`src/rtl/dice_roll_ctrl.sv`:
```
// Dice roll controller: builds a K-bit sample from a serial random bit stream, rejects
// out-of-range samples with bounded retry, and falls back to a modular fold when retries run out.
module dice_roll_ctrl #(
  parameter int unsigned MAX_TRIES = 8
) (
  input  logic       clk,
  input  logic       reset_n,
  input  logic       rand_bit,
  input  logic       roll_req,
  input  logic [4:0] sides,
  input  logic       result_ack,
  output logic       busy,
  output logic       result_valid,
  output logic [4:0] result,
  output logic       err,
  output logic       exhausted
);

  localparam int unsigned SW = 5;
  localparam int unsigned CW = 3;
  localparam int unsigned TW = 4;
  localparam logic [TW-1:0] LAST_TRY = TW'(MAX_TRIES - 1);
  localparam logic [SW-1:0] MIN_SIDES = SW'(2);
  localparam logic [SW-1:0] MAX_SIDES = SW'(20);

  typedef enum logic [1:0] {
    IDLE    = 2'd0,
    COLLECT = 2'd1,
    CHECK   = 2'd2,
    HOLD    = 2'd3
  } state_t;

  state_t        state;
  logic [SW-1:0] s_reg;
  logic [SW-1:0] sample;
  logic [CW-1:0] bitcnt;
  logic [TW-1:0] tries;
  logic [CW-1:0] k_bits;
  logic          sides_ok;

  // Smallest bit width whose range covers 0..s_reg-1.
  always_comb begin
    k_bits = CW'(5);
    if (s_reg <= SW'(2))       k_bits = CW'(1);
    else if (s_reg <= SW'(4))  k_bits = CW'(2);
    else if (s_reg <= SW'(8))  k_bits = CW'(3);
    else if (s_reg <= SW'(16)) k_bits = CW'(4);
  end

  assign sides_ok = (sides >= MIN_SIDES) && (sides <= MAX_SIDES);

  always_ff @(posedge clk or negedge reset_n) begin
    if (!reset_n) begin
      state        <= IDLE;
      s_reg        <= '0;
      sample       <= '0;
      bitcnt       <= '0;
      tries        <= '0;
      busy         <= 1'b0;
      result_valid <= 1'b0;
      result       <= '0;
      err          <= 1'b0;
      exhausted    <= 1'b0;
    end else begin
      unique case (state)
        IDLE: begin
          if (roll_req) begin
            s_reg     <= sides;
            sample    <= '0;
            bitcnt    <= '0;
            tries     <= '0;
            busy      <= 1'b1;
            result    <= '0;
            exhausted <= 1'b0;
            if (sides_ok) begin
              err   <= 1'b0;
              state <= COLLECT;
            end else begin
              err          <= 1'b1;
              result_valid <= 1'b1;
              state        <= HOLD;
            end
          end
        end
        COLLECT: begin
          sample <= {sample[SW-2:0], rand_bit};
          bitcnt <= bitcnt + CW'(1);
          if (bitcnt + CW'(1) == k_bits) begin
            state <= CHECK;
          end
        end
        CHECK: begin
          if (sample < s_reg) begin
            result       <= sample + SW'(1);
            exhausted    <= 1'b0;
            result_valid <= 1'b1;
            state        <= HOLD;
          end else if (tries < LAST_TRY) begin
            tries  <= tries + TW'(1);
            sample <= '0;
            bitcnt <= '0;
            state  <= COLLECT;
          end else begin
            // sample < 2*s_reg here, so the fold always lands in 1..s_reg.
            result       <= sample - s_reg + SW'(1);
            exhausted    <= 1'b1;
            result_valid <= 1'b1;
            state        <= HOLD;
          end
        end
        HOLD: begin
          if (result_ack) begin
            busy         <= 1'b0;
            result_valid <= 1'b0;
            state        <= IDLE;
          end
        end
        default: state <= IDLE;
      endcase
    end
  end

endmodule

```
`config.mk`:
```
export PLATFORM = asap7
export DESIGN_NAME = dice_roll_ctrl
export DESIGN_NICKNAME = d
export VERILOG_FILES = /design/src/rtl/dice_roll_ctrl.sv
export SDC_FILE = /design/constraint.sdc
export NUM_CORES = 1
export LEC_CHECK = 0
export ABC_AREA = 1
export CAP_MARGIN = 20
export CELL_PAD_IN_SITES_DETAIL_PLACEMENT = 1
export CELL_PAD_IN_SITES_GLOBAL_PLACEMENT = 1
export CORE_ASPECT_RATIO = 2
export CORE_MARGIN = 1
export CORE_UTILIZATION = 35
export CORNER = TC
export DETAILED_ROUTE_END_ITERATION = 16
export DONT_BUFFER_PORTS = 1
export GPL_ROUTABILITY_DRIVEN = 0
export PLACE_DENSITY_LB_ADDON = 0.3
export SLEW_MARGIN = 20
export SYNTH_ARGS = -nofsm -noshare
export SYNTH_HDL_FRONTEND = slang
export SYNTH_SLANG_ARGS = --single-unit
```
`constraint.sdc`:
```
# times in ps, capacitances in fF
create_clock -name clk -period 540 [get_ports clk]
set_input_delay 108 -clock clk [delete_from_list [all_inputs] [get_ports clk]]
set_output_delay 108 -clock clk [all_outputs]
set_load 3 [all_outputs]
```
==> results.json, run 1 <==
{
  "fin_nets": 269,
  "synth_seq_cells": 28,
  "core-area_um2": 87.9,
  "arrival_ps": 422,
  "overflow": 0,
  "dieWidth_um": 8.68,
  "leakagePower_nw": 20.8,
  "rows": 49,
  "cts.sinks": 28,
  "cp_slowest_cell": "DFFASRHQNx1",
  "synth_area_um2": 31.3,
  "diodes": 0,
  "hold_violations": 0,
  "critPathRequiredTime_ps": 578,
  "status": "completed",
  "fin_crit_ps": 385,
  "via_per_inst": 5.29,
  "crit_chain": "INVx1 -> NOR2x1 -> FAx1 -> OAI21x1 -> INVx2 -> OAI21x1 -> NAND2x1 -> INVx2 -> OAI21x1",
  "max-slew-margin-rel": 0.619,
  "layout_commonest_cell": "OAI21x1",
  "ctsRootBufferMaster": "BUFx4",
  "grt_pass1_vias": 1923,
  "initial_core_util": 0.356,
  "finalMaxSlewViolations": 0,
  "synth_warnings": 1,
  "peakVddDrop_v": 0.00285,
  "ctsHoldBuffers": 0,
  "critPathCaptureType": "register",
  "finalClockSkew_ps": 4.21,
  "cp_max_fo": 12,
  "fill_cells": 565,
  "clk_pin_slew_ps": 30,
  "dr.pass1.iters": 2,
  "rsz0062_at_grt": "false",
  "cts-resized-gates": 0,
  "cts_buffers": 3,
  "ys_seq_area_frac": 0.339,
  "grt_max_degree": 29,
  "final_util": 0.396,
  "dp_hpwl_um": 479,
  "wl_m3_um": 368,
  "die-area_um2": 133,
  "startpoint_type": "register",
  "synth_cell_type_count": 30,
  "drt_iter0_markers": 27,
  "max-clock-path-buffers": 2,
  "dieHeight_um": 15.4,
  "insertion_delay_ps": 57,
  "drive_above_1_share": 0.137,
  "wire_per_inst_um": 1.64,
  "wl_m2_um": 169,
  "setup_viol": 0,
  "maxCapViolCount": 0,
  "grt_pass1_wl_um": 957,
  "post-route-period-util": 0.712,
  "drc": 0,
  "dr_wl_m4_um": 19,
  "cts_setup_buffers": 0,
  "cp_common_cell": "OAI21x1",
  "track_usage": 0.0579,
  "ant_nets": 0,
  "setup_tns_ps": 0,
  "ios": 19,
  "wl_um": 578,
  "netlist_instances": 234,
  "hp-class": "in -> async",
  "syn_to_final_growth_pct": 11.3,
  "slowest_delay_ps": 88,
  "max_freq_ghz": 2.60,
  "most-common-layout-cells": "OAI21x1 (30), NOR2x1 (29), DFFASRHQNx1 (28), TIEHIx1 (28), INVx1 (26)",
  "worst_pin_slew_ps": 122,
  "syn_avg_cell_area_um2": 0.134,
  "worst-setup-path-type": "reg -> reg",
  "htreeDepth": 1,
  "portBuffers": 0,
  "cts_tree": "built",
  "powerDensity_nw_per_um2": 13700,
  "via_count": 1866
}
## worst max-delay path, delay by kind of cell, from the launching register on
family / cells / cell delay (ps)
AOI/OAI and AO/OA: 3 / 97
adders and majority gates: 1 / 31
and+or+nand+nor: 2 / 61
buffers and inverters: 3 / 87
DFF: 1 / 88
## Yosys cell counts (all sizes together)
library cell | instances | area [um^2]
NAND2 | 28 | 2.62
OAI21 | 30 | 3.50
TIEHI | 1 | 0.0437
NOR3 | 4 | 0.642
XOR2 | 8 | 1.28
AOI22 | 6 | 0.875
OR3 | 5 | 0.437
OR2 | 1 | 0.0875
NOR2 | 30 | 2.68
NAND3 | 8 | 1.28
AO21 | 12 | 1.05
INV | 34 | 1.68
BUF | 11 | 1.08
DFFASRHQN | 28 | 10.6
OA21 | 1 | 0.102
AND2 | 6 | 0.583
AND3 | 5 | 0.437
XNOR2 | 3 | 0.496
FA | 3 | 0.612
AOI21 | 10 | 1.17
## kinds of logic after synthesis
group,Yosys count,share of synthesized area
AO/OA/AOI/OAI,59,0.214
XOR/XNOR,11,0.0569
adder cells (fa/ha/maj),3,0.0196
buffers and inverters,45,0.0881
flip-flops,28,0.339
other,1,0.00140
AND/OR/NAND/NOR,87,0.281
## metrics by stage
step / hold WS [ps] / instance area, um^2 / setup slack (ps) / cells / power (mW)
final: 22.9 / 34.8 / 155 / 353 / 0.477
after global routing: 20.1 / 34.8 / 131 / 353 / 0.501
after CTS: 22.0 / 34.8 / 154 / 353 / 0.482
after detailed placement: 55.6 / 34.3 / 155 / 349 / 0.447
after global placement: 54.9 / 34.3 / 159 / 349 / 0.445
after floorplan: 52.8 / 32.5 / 219 / 261 / 0.430
## where the power goes
group          switching (mW)  leakage (nW)  internal, mW
logic                   0.190          15.8         0.118
clock network          0.0190         0.597        0.0164
registers              0.0464          4.39        0.0861
## layer usage
layer	up-vias	global-route usage	share of wire
M7	-	0	0
M6	0	0	0
M5	0	0.0207	0.036
M4	13	0.0104	0.033
M3	32	0.152	0.64
M2	1072	0.0921	0.29
M1	749	-	-
## final timing paths
path / slack [ps] / cells after the start / startpoint / to
max: 155 / 9 / s_reg[3] / result[4]
min: 23 / 0 / reset_n / bitcnt[1]
max reg2reg: 155 / 9 / s_reg[3] / result[4]
min reg2reg: 54 / 1 / tries[3] / tries[3]
max in group asynchronous: 501 / 0 / reset_n / tries[2]
min in group clk: 49 / 2 / rand_bit / sample[0]
## area by class of cell
| class | count | area [um^2] | share of cell area |
|---|---|---|---|
| Clock buffer | 4 | 0.481 | 0.0138 |
| Timing Repair Buffer | 1 | 0.0875 | 0.00251 |
| Sequential cell | 28 | 10.6 | 0.305 |
| Tap cell | 98 | 2.86 | 0.0821 |
| Multi-Input combinational cell | 160 | 17.9 | 0.513 |
| Inverter | 34 | 1.68 | 0.0482 |
| Tie cell | 28 | 1.22 | 0.0352 |
Note: power is estimated with default switching activity, not from simulation.
==> run 2, diff against run 1 <==
==> constraint.sdc (replaced) <==
# times in ps, capacitances in fF
create_clock -name clk -period 350 [get_ports clk]
set_input_delay 70 -clock clk [delete_from_list [all_inputs] [get_ports clk]]
set_output_delay 70 -clock clk [all_outputs]
set_load 3 [all_outputs]
==> run 2 against run 1 <==
  * Critical endpoint unchanged
  * Clock power up 23%
  * Setup slack worse by 120 ps
  * Critical path depth up 2
  * Power up 60%
  * Count of clock-buffer cells in the layout down 1
  * First-iteration DRC count down 70%
  * Sequential cell count unchanged
  * Core utilization up 1.1 points
  * Combinational power up 76%
  * Cell count up 3.4%
==> results.json, run 2 (same netlist as run 1, synthesis figures left out) <==
{
  "cts.sinks": 28,
  "critPathCaptureType": "register",
  "grt_pass1_vias": 2012,
  "grt_pass1_wl_um": 966,
  "startpoint_type": "register",
  "ant_nets": 0,
  "fin_crit_ps": 313,
  "htreeDepth": 1,
  "hp-class": "in -> reg",
  "ctsRootBufferMaster": "BUFx4",
  "drc": 0,
  "critPathLaunch": "sample[1]",
  "initial_core_util": 0.356,
  "diodes": 0,
  "ff2ff_path_depth": 11,
  "ios": 19,
  "max-clock-path-buffers": 2,
  "hold_violations": 0,
  "dp_hpwl_um": 508,
  "portBuffers": 0,
  "critPathRequiredTime_ps": 390,
  "post-route-period-util": 0.894,
  "drt_iter0_markers": 8,
  "drive_above_1_share": 0.176,
  "overflow": 0,
  "setup_viol": 0,
  "grt_max_degree": 29,
  "status": "completed",
  "cts-resized-gates": 0,
  "insertion_delay_ps": 56,
  "maxCapViolCount": 0,
  "max_freq_ghz": 3.20,
  "crit_path_end": "result[4]",
  "cts_buffers": 3,
  "final_util": 0.407,
  "peakVddDrop_v": 0.00358,
  "leakagePower_nw": 22.1,
  "fin_cells": 365,
  "cp_max_fo": 3,
  "placed_area_um2": 35.4,
  "worst_pin_slew_ps": 127,
  "wl_um": 596,
  "wire_per_inst_um": 1.63,
  "r2r_slack_ps": 37,
  "via_count": 1915,
  "syn_to_final_growth_pct": 14.3,
  "core-area_um2": 87.9,
  "finalClockSkew_ps": 3.48,
  "fin_nets": 282,
  "arrival_ps": 353,
  "dp_cells": 361,
  "r2r-end": "result[4]",
  "total_power_mw": 0.760,
  "cts_tree": "built",
  "regToRegStartpoint": "sample[1]",
  "most-common-layout-cells": "OAI21x1 (30), NOR2x1 (29), DFFASRHQNx1 (28), TIEHIx1 (28), INVx1 (26)",
  "dieHeight_um": 15.4,
  "via_per_inst": 5.25,
  "clk_pin_slew_ps": 28,
  "worst-setup-path-type": "reg -> reg",
  "dieWidth_um": 8.68,
  "die-area_um2": 133,
  "powerDensity_nw_per_um2": 21300,
  "dr.pass1.iters": 2,
  "layout_commonest_cell": "OAI21x1",
  "rows": 49,
  "track_usage": 0.0591,
  "fin_area_um2": 35.8,
  "setup_tns_ps": 0,
  "finalMaxSlewViolations": 0,
  "rsz0062_at_grt": "false",
  "max-slew-margin-rel": 0.604
}
## run 2: changes by cell type in the layout (fill, tap and decap cells not counted), sizes merged
cell,previous run,this run
BUF,5,17
## run 2: power by group
part / internal, mW / leakage [nW] / switching [mW]
clock: 0.0158 / 0.358 / 0.0277
sequential: 0.133 / 4.39 / 0.0416
combinational: 0.208 / 17.4 / 0.334
## run 2: layer usage
| metal | track usage | wire length [um] | share of wire | up-vias |
|---|---|---|---|---|
| M6 | 0 | 0 | 0 | 0 |
| M1 | - | - | - | 774 |
| M3 | 0.159 | 379 | 0.64 | 38 |
| M2 | 0.0839 | 163 | 0.27 | 1087 |
| M5 | 0.0271 | 31 | 0.052 | 0 |
| M4 | 0.0113 | 22 | 0.037 | 16 |
| M7 | 0 | 0 | 0 | - |
## run 2: final cells by class
class / count / area, um^2
fillers: 578 / 52.1
multi-input cells: 160 / 17.9
flip-flops and latches: 28 / 10.6
well taps: 98 / 2.86
inverters: 34 / 1.68
tie cells: 28 / 1.22
repair buffers: 14 / 1.21
clock buffers: 3 / 0.306
## run 2: timing repair
| item | in CTS | in global routing |
|---|---|---|
| endpoints found under the setup margin | 0 | 0 |
| hold endpoints to repair | 28 | 0 |
| hold buffers | 1 | 0 |
| setup buffers | 0 | 0 |
## run 2: worst min path at each step
stage	startpoint	to	slack (ps)	cells after the start
after floorplan	reset_n	bitcnt[0]	49	0
after global placement	reset_n	sample[1]	50	0
after detailed placement	reset_n	sample[1]	49	0
after CTS	sides[0]	s_reg[0]	13	1
after global routing	sides[0]	s_reg[0]	12	1
final	sides[0]	s_reg[0]	14	1
## run 2: through the flow
stage	setup WS, ps	hold WS (ps)
4_1_cts	35.7	12.5
5_1_grt	26.3	12.1
3_5_place_dp	33.1	49.3
2_1_floorplan	28.8	48.8
3_3_place_gp	37.4	49.6
6_report	37.0	13.6
## run 2: worst max-delay path: stages, from the launching register on
cell         delay (ps)
DFFASRHQNx1          73
INVx3                21
NOR2x2               14
INVx3                15
NAND2x1              13
AND2x2               25
FAx1                 30
FAx1                 28
XNOR2x2              35
NAND2x1               9
AO21x1               22
OAI21x1              12
==> run 3, diff against run 2 <==
--- a/config.mk
+++ b/config.mk
@@ -15,7 +15,6 @@
 export CORNER = TC
 export DETAILED_ROUTE_END_ITERATION = 16
 export DONT_BUFFER_PORTS = 1
-export GPL_ROUTABILITY_DRIVEN = 0
 export PLACE_DENSITY_LB_ADDON = 0.3
 export SLEW_MARGIN = 20
 export SYNTH_ARGS = -nofsm -noshare
==> constraint.sdc (replaced) <==
# times in ps, capacitances in fF
create_clock -name clk -period 350 [get_ports clk]
set_input_delay 35 -clock clk [delete_from_list [all_inputs] [get_ports clk]]
set_output_delay 35 -clock clk [all_outputs]
set_load 3 [all_outputs]
==> run 3 against run 2 <==
  * Clock skew about the same
  * Register-to-register slack about the same
  * Cell count increased by 3.8%
  * Routed wire length increased by 2.0%
  * Largest cell class unchanged
  * Count of clock-buffer cells in the layout unchanged
  * Setup slack got worse by 0.15 ps
==> results.json, run 3 (same netlist as run 1, synthesis figures left out) <==
{
  "status": "completed",
  "fin_crit_ps": 313,
  "setup_tns_ps": 0,
  "cts_buffers": 3,
  "track_usage": 0.0605,
  "portBuffers": 0,
  "clk_pin_slew_ps": 27,
  "arrival_ps": 353,
  "powerDensity_nw_per_um2": 21000,
  "ant_nets": 0,
  "ios": 19,
  "wl_um": 608,
  "worst_pin_slew_ps": 127,
  "dieHeight_um": 15.4,
  "fin_nets": 296,
  "maxCapViolCount": 0,
  "critPathCaptureType": "register",
  "initial_core_util": 0.356,
  "diodes": 0,
  "place.gp.congestion": 0.511,
  "die-area_um2": 133,
  "finalClockSkew_ps": 3.48,
  "finalMaxSlewViolations": 0,
  "hp-class": "in -> reg",
  "max-clock-path-buffers": 2,
  "syn_to_final_growth_pct": 17.6,
  "dp_hpwl_um": 508,
  "max_freq_ghz": 3.19,
  "dieWidth_um": 8.68,
  "htreeDepth": 1,
  "cts.sinks": 28,
  "startpoint_type": "register",
  "layout_commonest_cell": "OAI21x1",
  "hold_violations": 0,
  "worst-setup-path-type": "reg -> reg",
  "grt_pass1_vias": 2093,
  "ctsRootBufferMaster": "BUFx4",
  "cts_tree": "built",
  "cp_max_fo": 3,
  "via_count": 1978,
  "wire_per_inst_um": 1.60,
  "max-slew-margin-rel": 0.605,
  "fin_area_um2": 36.8,
  "drive_above_1_share": 0.217,
  "peakVddDrop_v": 0.00359,
  "core-area_um2": 87.9,
  "drc": 0,
  "dr.pass1.iters": 2,
  "via_per_inst": 5.22,
  "setup_viol": 0,
  "leakagePower_nw": 23.1,
  "overflow": 0,
  "grt_max_degree": 29,
  "drt_iter0_markers": 11,
  "rsz0062_at_grt": "false",
  "rows": 49,
  "most-common-layout-cells": "OAI21x1 (30), NOR2x1 (29), DFFASRHQNx1 (28), TIEHIx1 (28), INVx1 (26)",
  "cts_setup_buffers": 0,
  "post-route-period-util": 0.895,
  "placed_area_um2": 35.4,
  "grt_pass1_wl_um": 993,
  "insertion_delay_ps": 56,
  "total_power_mw": 0.772,
  "critPathRequiredTime_ps": 390
}
## run 3: layer usage
metal / vias to the layer above / GRT usage / wire length (um)
M1: 802 / - / -
M3: 43 / 0.165 / 391
M7: - / 0 / 0
M2: 1115 / 0.0884 / 170
M6: 0 / 0 / 0
M4: 18 / 0.00826 / 18
M5: 0 / 0.0248 / 27
## run 3: area by class of cell
type / instances / area (um^2)
tie cells: 28 / 1.22
inverters: 34 / 1.68
fillers: 586 / 51.1
well taps: 98 / 2.86
repair buffers: 28 / 2.23
multi-input cells: 160 / 17.9
flip-flops and latches: 28 / 10.6
clock buffers: 3 / 0.306
## run 3: final timing paths
path	startpoint	to	slack, ps	depth (start not counted)
hold / removal	sides[1]	s_reg[1]	4	2
max in group asynchronous	reset_n	state[0]	308	2
setup / recovery	sample[1]	result[4]	37	11
hold reg to reg	tries[3]	tries[3]	54	1
setup reg to reg	sample[1]	result[4]	37	11
min in group asynchronous	reset_n	s_reg[2]	16	2
## run 3: metrics by stage
| stage | cells | worst slack [ps] | utilization | hold WS (ps) |
|---|---|---|---|---|
| after floorplan | 261 | 28.8 | - | 13.8 |
| after global placement | 361 | 37.4 | 0.403 | 14.6 |
| after detailed placement | 361 | 33.1 | 0.403 | 14.3 |
| after CTS | 379 | 35.7 | 0.418 | 2.66 |
| after global routing | 379 | 26.3 | 0.418 | 1.84 |
| final | 379 | 36.9 | 0.418 | 3.80 |
## run 3: repair_timing
item / in CTS / in global routing
hold endpoints to repair: 36 / 0
hold buffers: 15 / 0
gates resized for setup: 0 / 0
## run 3: worst max-delay path: stages, from the launching register on
cell         delay (ps)
DFFASRHQNx1          73
INVx3                21
NOR2x2               14
INVx3                15
NAND2x1              13
AND2x2               25
FAx1                 30
FAx1                 28
XNOR2x2              35
NAND2x1               9
AO21x1               22
OAI21x1              12
## run 3: report_power, final
part | switching [mW] | total [mW] | internal, mW
clock network | 0.0274 | 0.0432 | 0.0158
registers | 0.0417 | 0.174 | 0.133
logic | 0.337 | 0.554 | 0.217
total | 0.406 | 0.772 | 0.365
